### config.mk
export PLATFORM = asap7
export DESIGN_NAME = logic_op_sequencer_flat
export DESIGN_NICKNAME = d
export VERILOG_FILES = /design/src/rtl/logic_op_sequencer_if.sv /design/src/rtl/logic_op_sequencer.sv /design/src/flat_wrapper.sv
export SDC_FILE = /design/constraint.sdc
export NUM_CORES = 1
export LEC_CHECK = 0
export BUFFER_PORTS_ARGS = -buffer_cell BUFx2_ASAP7_75t_R
export CAP_MARGIN = 10
export CORE_MARGIN = 1.5
export CORE_UTILIZATION = 44
export CORNER = BC
export CTS_CLUSTER_DIAMETER = 40
export DETAILED_ROUTE_END_ITERATION = 8
export PLACE_DENSITY = 0.72
export RECOVER_POWER = 100
export SLEW_MARGIN = 5
export SYNTH_ARGS = -nofsm -noshare
export SYNTH_HDL_FRONTEND = slang
export SYNTH_SLANG_ARGS = --single-unit
### constraint.sdc
# times in ps, capacitances in fF
create_clock -name clk -period 300 [get_ports clk]
set_input_delay 45 -clock clk [delete_from_list [all_inputs] [get_ports clk]]
set_output_delay 45 -clock clk [all_outputs]
set_load 2 [all_outputs]
### src/rtl/logic_op_sequencer_if.sv
// Request/result bundle between the calculator control FSM and the bitwise/shift sequencer.
interface logic_op_sequencer_if #(
    parameter int unsigned WIDTH = 16
);
    logic             start;
    logic [2:0]       op;
    logic [WIDTH-1:0] x;
    logic [WIDTH-1:0] y;
    logic             busy;
    logic             done;
    logic [WIDTH-1:0] out;
    logic             zero;
    logic             parity;

    modport master (
        output start, op, x, y,
        input  busy, done, out, zero, parity
    );

    modport slave (
        input  start, op, x, y,
        output busy, done, out, zero, parity
    );
endinterface

### src/rtl/logic_op_sequencer.sv
// Sequences one bitwise op (single cycle) or shift/rotate (one bit per cycle) and
// returns a registered result with zero/parity flags and a one-cycle done pulse.
module logic_op_sequencer #(
    parameter int unsigned WIDTH = 16,
    parameter int unsigned CNT_W = 4
) (
    input  logic                 clk,
    input  logic                 rst_n,
    logic_op_sequencer_if.slave  bus
);
    typedef enum logic [1:0] {
        S_IDLE = 2'd0,
        S_EXEC = 2'd1,
        S_DONE = 2'd2
    } state_t;

    state_t             state;
    logic [WIDTH-1:0]   acc;
    logic [WIDTH-1:0]   b;
    logic [CNT_W-1:0]   cnt;
    logic [2:0]         opr;
    logic [WIDTH-1:0]   logic_res;
    logic [WIDTH-1:0]   shift_res;

    // Single-cycle bitwise function of the latched operands.
    always_comb begin
        logic_res = '0;
        case (opr[1:0])
            2'b00:   logic_res = acc & b;
            2'b01:   logic_res = acc | b;
            2'b10:   logic_res = acc ^ b;
            default: logic_res = ~(acc ^ b);
        endcase
    end

    // One-bit step of the selected shift/rotate.
    always_comb begin
        shift_res = '0;
        case (opr[1:0])
            2'b00:   shift_res = {acc[WIDTH-2:0], 1'b0};
            2'b01:   shift_res = {1'b0, acc[WIDTH-1:1]};
            2'b10:   shift_res = {acc[WIDTH-2:0], acc[WIDTH-1]};
            default: shift_res = {acc[0], acc[WIDTH-1:1]};
        endcase
    end

    assign bus.busy = (state != S_IDLE);

    always_ff @(posedge clk) begin
        if (!rst_n) begin
            state      <= S_IDLE;
            acc        <= '0;
            b          <= '0;
            cnt        <= '0;
            opr        <= '0;
            bus.out    <= '0;
            bus.zero   <= 1'b0;
            bus.parity <= 1'b0;
            bus.done   <= 1'b0;
        end else begin
            bus.done <= 1'b0;
            case (state)
                S_IDLE: begin
                    if (bus.start) begin
                        acc   <= bus.x;
                        b     <= bus.y;
                        opr   <= bus.op;
                        cnt   <= bus.y[CNT_W-1:0];
                        state <= S_EXEC;
                    end
                end
                S_EXEC: begin
                    if (!opr[2]) begin
                        bus.out    <= logic_res;
                        bus.zero   <= (logic_res == '0);
                        bus.parity <= ^logic_res;
                        bus.done   <= 1'b1;
                        state      <= S_DONE;
                    end else if (cnt != '0) begin
                        acc <= shift_res;
                        cnt <= cnt - CNT_W'(1);
                    end else begin
                        bus.out    <= acc;
                        bus.zero   <= (acc == '0);
                        bus.parity <= ^acc;
                        bus.done   <= 1'b1;
                        state      <= S_DONE;
                    end
                end
                S_DONE: begin
                    state <= S_IDLE;
                end
                default: begin
                    state <= S_IDLE;
                end
            endcase
        end
    end
endmodule

### src/flat_wrapper.sv
// flat-port wrapper written by rule: the top's interface ports become plain ports
module logic_op_sequencer_flat 
#(
    parameter int unsigned WIDTH = 16,
    parameter int unsigned CNT_W = 4
)
  (clk, rst_n, bus_start, bus_op, bus_x, bus_y, bus_busy, bus_done, bus_out, bus_zero, bus_parity);
  logic_op_sequencer_if #(.WIDTH(WIDTH)) bus_i ();
  input  logic clk;
  input  logic rst_n;
  input wire logic [$bits(bus_i.start)-1:0] bus_start;
  input wire logic [$bits(bus_i.op)-1:0] bus_op;
  input wire logic [$bits(bus_i.x)-1:0] bus_x;
  input wire logic [$bits(bus_i.y)-1:0] bus_y;
  output wire logic [$bits(bus_i.busy)-1:0] bus_busy;
  output wire logic [$bits(bus_i.done)-1:0] bus_done;
  output wire logic [$bits(bus_i.out)-1:0] bus_out;
  output wire logic [$bits(bus_i.zero)-1:0] bus_zero;
  output wire logic [$bits(bus_i.parity)-1:0] bus_parity;
  assign bus_i.start = bus_start;
  assign bus_i.op = bus_op;
  assign bus_i.x = bus_x;
  assign bus_i.y = bus_y;
  assign bus_busy = bus_i.busy;
  assign bus_done = bus_i.done;
  assign bus_out = bus_i.out;
  assign bus_zero = bus_i.zero;
  assign bus_parity = bus_i.parity;
  logic_op_sequencer #(.WIDTH(WIDTH), .CNT_W(CNT_W)) u_core (.clk(clk), .rst_n(rst_n), .bus(bus_i));
endmodule
==> results of run 1 <==
per-stage QoR:
step	util	hold slack (ps)
floorplan	-	39.0
global placement	0.477	40.5
detailed placement	0.477	40.4
CTS	0.488	12.8
global route	0.487	11.3
finish	0.487	14.6
worst paths after layout:
check | start | endpoint | slack, ps | cells past startpoint
min reg2reg | u_core.bus.out[8] | u_core.bus.out[8] | 40 | 1
max | u_core.opr[1] | u_core.bus.zero | 23 | 9
min | bus_y[15] | u_core.b[15] | 15 | 2
max reg2reg | u_core.opr[1] | u_core.bus.zero | 23 | 9
report_power, final:
group | internal (uW) | total [uW] | switching (uW)
Clock | 129 | 266 | 136
Sequential | 341 | 396 | 55.7
Combinational | 321 | 569 | 247
registers in the layout, indices dropped and copies added (netlist names):
signal	flops
u_core.bus.zero	1
u_core.state	2
u_core.opr	3
u_core.bus.parity	1
u_core.cnt	4
u_core.bus.done	1
u_core.acc	16
u_core.b	16
u_core.bus.out	16
cells in the final DEF (no fill, tap or decap), drive strengths merged, types with 7 or more instances in the layout:
cell type	synthesis	routed
MAJ	10	10
AO221	12	12
BUF	78	99
AND2	23	23
NOR2	28	28
AOI21	10	10
OA21	28	28
INV	47	53
OR3	10	10
AOI22	7	7
XNOR2	29	29
AND3	30	30
OR2	7	7
XOR2	18	18
DFFHQN	60	60
NAND2	78	78
AND4	8	8
OA211	84	84
AO21	66	66
per-layer routing:
layer  vias up  share of wire  routed length [um]
M7           -              0                   0
M6           0              0                   0
M5           0          0.021                  38
M4          36           0.10                 181
M3         397           0.48                 865
M2        3382           0.39                 704
M1        2386              -                   -
kinds of logic (layout without fill, tap and decap cells):
kind of cell,after synthesis,in the layout,share of synthesized area
fa+ha+maj,10,10,0.0169
compound gates,231,231,0.331
xor+xnor,47,47,0.0982
flops,60,60,0.225
buf+inv,125,152,0.102
simple gates,195,195,0.226
cell type report:
| cell class | count | area (um^2) |
|---|---|---|
| fill | 904 | 88.0 |
| multi-input combinational | 483 | 52.2 |
| tap | 96 | 2.80 |
| clock buffer | 10 | 1.36 |
| timing repair buffer | 89 | 7.01 |
| inverter | 47 | 2.10 |
| clock inverter | 6 | 0.539 |
| sequential | 60 | 17.5 |
==> impl_results.md, run 1 <==
* Drt wl/cell at 2.26 um
* Post-synth top area share at 0.225
* Library cells used by synthesis at 34
* Run status: completed
* WS Path Type: reg2reg
* CP bufs+invs at 2
* DP Wirelength at roughly 1300 um
* Most instantiated cells after synthesis: OA211x2, NAND2x1, BUFx2
* Clk sinks at 60
* Minimum clock period at 277 ps
* FF+latch count, synth at 60
* IO Count at 58
* Peak VDD IR at 3080 uV
* GR Util M2 at 0.197
* Mean Syn Cell Area at 0.116 um^2
* Slew Limit Fails at 0
* Core area at roughly 170 um^2
* Largest area contributor in the netlist: DFFHQNx1
* Remaining global-route overflow at 0
* Synth-to-Final Area Change at 7.57%
* Final ANT Viol Nets at 0
* GPL Wtd Cong at 0.556
* CTS tree: built
* Worst path arrival time at 317 ps
* Synthesized netlist cell count at 668
* Post-layout instance area at 83.5 um^2
* Global routing usage on M4 at 0.0224
* Die Span X at 16.3 um
* Final Non-Filler Cells at 791
* Setup TNS at 0 ps
* Asr flop ratio synth at 0
* FMAX at 3.62 GHz
* Most frequent CP cell: AO21x1
* Vias at around 6200
* Most common cell in the netlist: OA211x2
* Remaining DRCs at 0
* RSZ-0062 raised after global routing: false
* Ys flop type: DFFHQNx1
* Inserted Diodes at 0
* Num CTS Buffers at 9
* Hold buffer count at cts at 0
* Die H at 16.3 um
* Gr busiest metal: M2
* Worst path max stage delay at 42 ps
* Slowest stage cell, crit path: DFFHQNx1
* Relative slew slack at 0.640
* H-tree levels at 3
* Crit Path Max Fanout at 37
* First-pass GRT wire length at 2830 um
* Resized cells post-CTS at 0
* Register area share after synthesis at 0.225
* Iter 0 DRT Violations at roughly 140
* GRT M3 Usage at 0.161
* Largest net degree at the start of global routing at 52
* Die area at between 200 and 300 um^2
* Clk slew on worst S/H paths at 19 ps
* Ys Warns at 1
* Cell area after synthesis at 77.6 um^2
* Vias in the first global route at approximately 5600
* Syn_nets at 706
* DRT Pass-1 Iters at 3
* DP Area at 81.8 um^2
* Max Cap Viol at 0
* CP cell instances: BUFx6f, BUFx2, AO21x1, AO22x1, AO21x1, NOR3x1, AND4x1, AND5x1, OA211x2
* Count of input and output buffers at between 50 and 60
* Pwr Total at between 1000 and 1500 uW
* Crit. End Element: flop
* Crit share post-route at 0.922
* Placed cells at 775
* Worst skew pair latency at slightly below 50 ps
* Setup-failing EPs final at 0
* Setup bufs post-CTS at 0
* Setup WS pre-CTS at 29.5 ps
* HP Class: in2reg
* Final hold violations at 0
* Layout net count at 728
* Global-route usage over all layers at 0.0823
* Largest delay share family, worst path: compound AO/OA/AOI/OAI gates
* PwrDens at roughly 15000 nW/um^2
* Crit path setup slack, layout at 23.4 ps
* Req. time, crit path at 340 ps
* Worst Max-Slew Pin Slew at 115 ps
* Crit path launch type: flop
* Core Rows at 48
* Share of layout cells above drive strength 1 at 0.433
* Static Leak at 0.0554 uW
* DRT Wirelength at 1790 um
* Skew final at 3.62 ps
* Clk buf depth at 2
* Top cells by area, synth: DFFHQNx1, OA211x2, NAND2x1
* Initial Utilization at 0.453
* Root Buffer: BUFx4
* Via density per instance at 7.84
Note: power is estimated with default switching activity, not from simulation.
==> run 2: changes to the inputs <==
--- a/config.mk
+++ b/config.mk
@@ -10,10 +10,13 @@
 export CORE_MARGIN = 1.5
 export CORE_UTILIZATION = 44
 export CORNER = BC
+export CTS_BUF_LIST = BUFx4_ASAP7_75t_R
 export CTS_CLUSTER_DIAMETER = 40
 export DETAILED_ROUTE_END_ITERATION = 8
+export GPL_TIMING_DRIVEN = 0
 export PLACE_DENSITY = 0.72
 export RECOVER_POWER = 100
+export REMOVE_ABC_BUFFERS = 1
 export SLEW_MARGIN = 5
 export SYNTH_ARGS = -nofsm -noshare
 export SYNTH_HDL_FRONTEND = slang
==> impl_results.md, run 2 (synthesized netlist as in run 1, its figures left out) <==
* Most frequent cells in the layout: OA211x2, NAND2x1, AO21x1
* Start of the worst register-to-register path: u_core.opr[0]
* Vias in the first global route at 5407
* Largest net degree at the start of global routing at 55
* DRT Pass-1 Iters at 4
* Synth-to-Final Area Change at 5.11%
* Worst path arrival time at 332 ps
* Final ANT Viol Nets at 0
* Via density per instance at around 8
* Remaining DRCs at 0
* Pwr Total at 1150 uW
* Power share of the combinational group at 0.469
* Final hold violations at 0
* Max Cap Viol at 0
* Placed cells at 746
* H-tree levels at 3
* Min-Delay Endpoint: u_core.b[5]
* Die Span X at roughly 16 um
* R2R cell count at 10
* Req. time, crit path at 336 ps
* DRT Wirelength at ~1700 um
* DP Wirelength at 1170 um
* Run status: completed
* Worst Max-Slew Pin Slew at 142 ps
* Die area at 265 um^2
* R2R setup slack at 4 ps
* Reg power frac at 0.364
* Global-route usage over all layers at 0.0789
* Clk buf depth at 2
* Worst skew pair latency at 47 ps
* CTS tree: built
* Hold buffer count at cts at 0
* Commonest non-fill, non-tap cell in the layout: OA211x2
* Slew Limit Fails at 0
* IO Count at 58
* WS Path Type: reg2reg
* Peak VDD IR at 2880 uV
* Skew final at 2.95 ps
* Clk slew on worst S/H paths at between 15 and 20 ps
* Static Leak at 0.0539 uW
* Final Non-Filler Cells at 767
* Minimum clock period at slightly below 300 ps
* Crit Path Max Fanout at 43
* Core area at approximately 170 um^2
* HP Class: in2reg
* Count of input and output buffers at 57
* Die H at ~16 um
* Top Registers: u_core.acc: 16 flops, u_core.b: 16 flops, u_core.bus.out: 16 flops
* Clk sinks at 60
* Root Buffer: BUFx4
* Setup-failing EPs final at 0
* Crit share post-route at 0.988
* Iter 0 DRT Violations at about 130
* Vias at 6134
* Core Rows at 48
* Num CTS Buffers at 9
* RSZ-0062 raised after global routing: false
* FMAX at 3.38 GHz
* Min-delay src: bus_y[5]
* Int Power at ~740 uW
* Crit. End Element: flop
* Hold-critical path depth at 2
* Layout net count at slightly above 700
* NetSw at 414 uW
* First-pass GRT wire length at 2710 um
* Inserted Diodes at 0
* Initial Utilization at 0.453
* Crit path launch type: flop
* Switching share of power at 0.360
* Remaining global-route overflow at 0
* Relative slew slack at 0.556
* GPL Wtd Cong at 0.540
* Critical R2R Capture: u_core.bus.parity
* Filler cells at 883
* Share of layout cells above drive strength 1 at 0.420
* PwrDens at roughly 14000 nW/um^2
* Drt wl/cell at 2.26 um
* Clock share of power at 0.167
run 2: cell types whose count changed in the layout (fill, tap and decap cells not counted), sizes merged:
cell and change:
BUF -23, INV -1
run 2: power groups by stage:
stage                     sequential [uW]  combinational, uW  clock (uW)
final                                 419                540         193
after global routing                  422                561         206
after global placement                443                513           0
after floorplan                       430                455           0
after CTS                             419                535         194
after detailed placement              434                527           0
run 2: what timing repair did:
| action | in CTS | in global routing |
|---|---|---|
| endpoints found under the setup margin | 17 | 5 |
| gates resized for setup | 6 | 2 |
| endpoints found under the hold margin | 0 | 0 |
| setup buffers | 3 | 4 |
run 2: final cells by class:
type / instances / area, um^2 / area share
clock buffer: 9 / 0.919 / 0.0113
clock inverter: 5 / 0.292 / 0.00357
inverter: 47 / 2.16 / 0.0264
multi-input combinational: 483 / 52.2 / 0.640
sequential: 60 / 17.6 / 0.215
tap: 96 / 2.80 / 0.0343
timing repair buffer: 67 / 5.67 / 0.0695
run 2: metal layers:
layer	wire length [um]	track usage	share of wire	vias to the layer above
M1	-	-	-	2340
M2	673	0.177	0.39	3340
M3	858	0.161	0.49	399
M4	149	0.0197	0.086	55
M5	55	0.0231	0.032	0
M6	0	0	0	0
M7	0	0	0	-
run 2: worst max-delay path by stage:
| stage | start | end | slack, ps | cells after the start |
|---|---|---|---|---|
| floorplan | u_core.opr[0] | u_core.bus.parity | -166 | 10 |
| global placement | u_core.opr[0] | u_core.bus.parity | -222 | 10 |
| detailed placement | u_core.opr[0] | u_core.bus.parity | -57 | 10 |
| CTS | u_core.opr[1] | u_core.bus.parity | 4 | 11 |
| global route | u_core.opr[0] | u_core.bus.parity | 2 | 10 |
| finish | u_core.opr[0] | u_core.bus.parity | 4 | 10 |
run 2: through the flow:
step                utilization  area [um^2]  hold WS, ps  setup slack (ps)  TNS (ps)
global route              0.476         81.6         13.3              1.92         0
CTS                       0.474         81.2         15.2              4.41         0
floorplan                     -         71.8         39.0              -166     -1948
detailed placement        0.464         79.6         41.7             -56.5      -445
global placement          0.459         78.7         40.3              -222     -3420
finish                    0.476         81.6         16.3              3.74         0
run 2: critical path: stages (launching register included):
cell and delay, ps:
DFFHQNx3 52, INVx5 20, AO221x1 33, OA211x2 25, OR5x1 38, XNOR2x1 19, XNOR2x1 18, XNOR2x1 18
XNOR2x1 16, AO21x1 17, AOI21x1 9
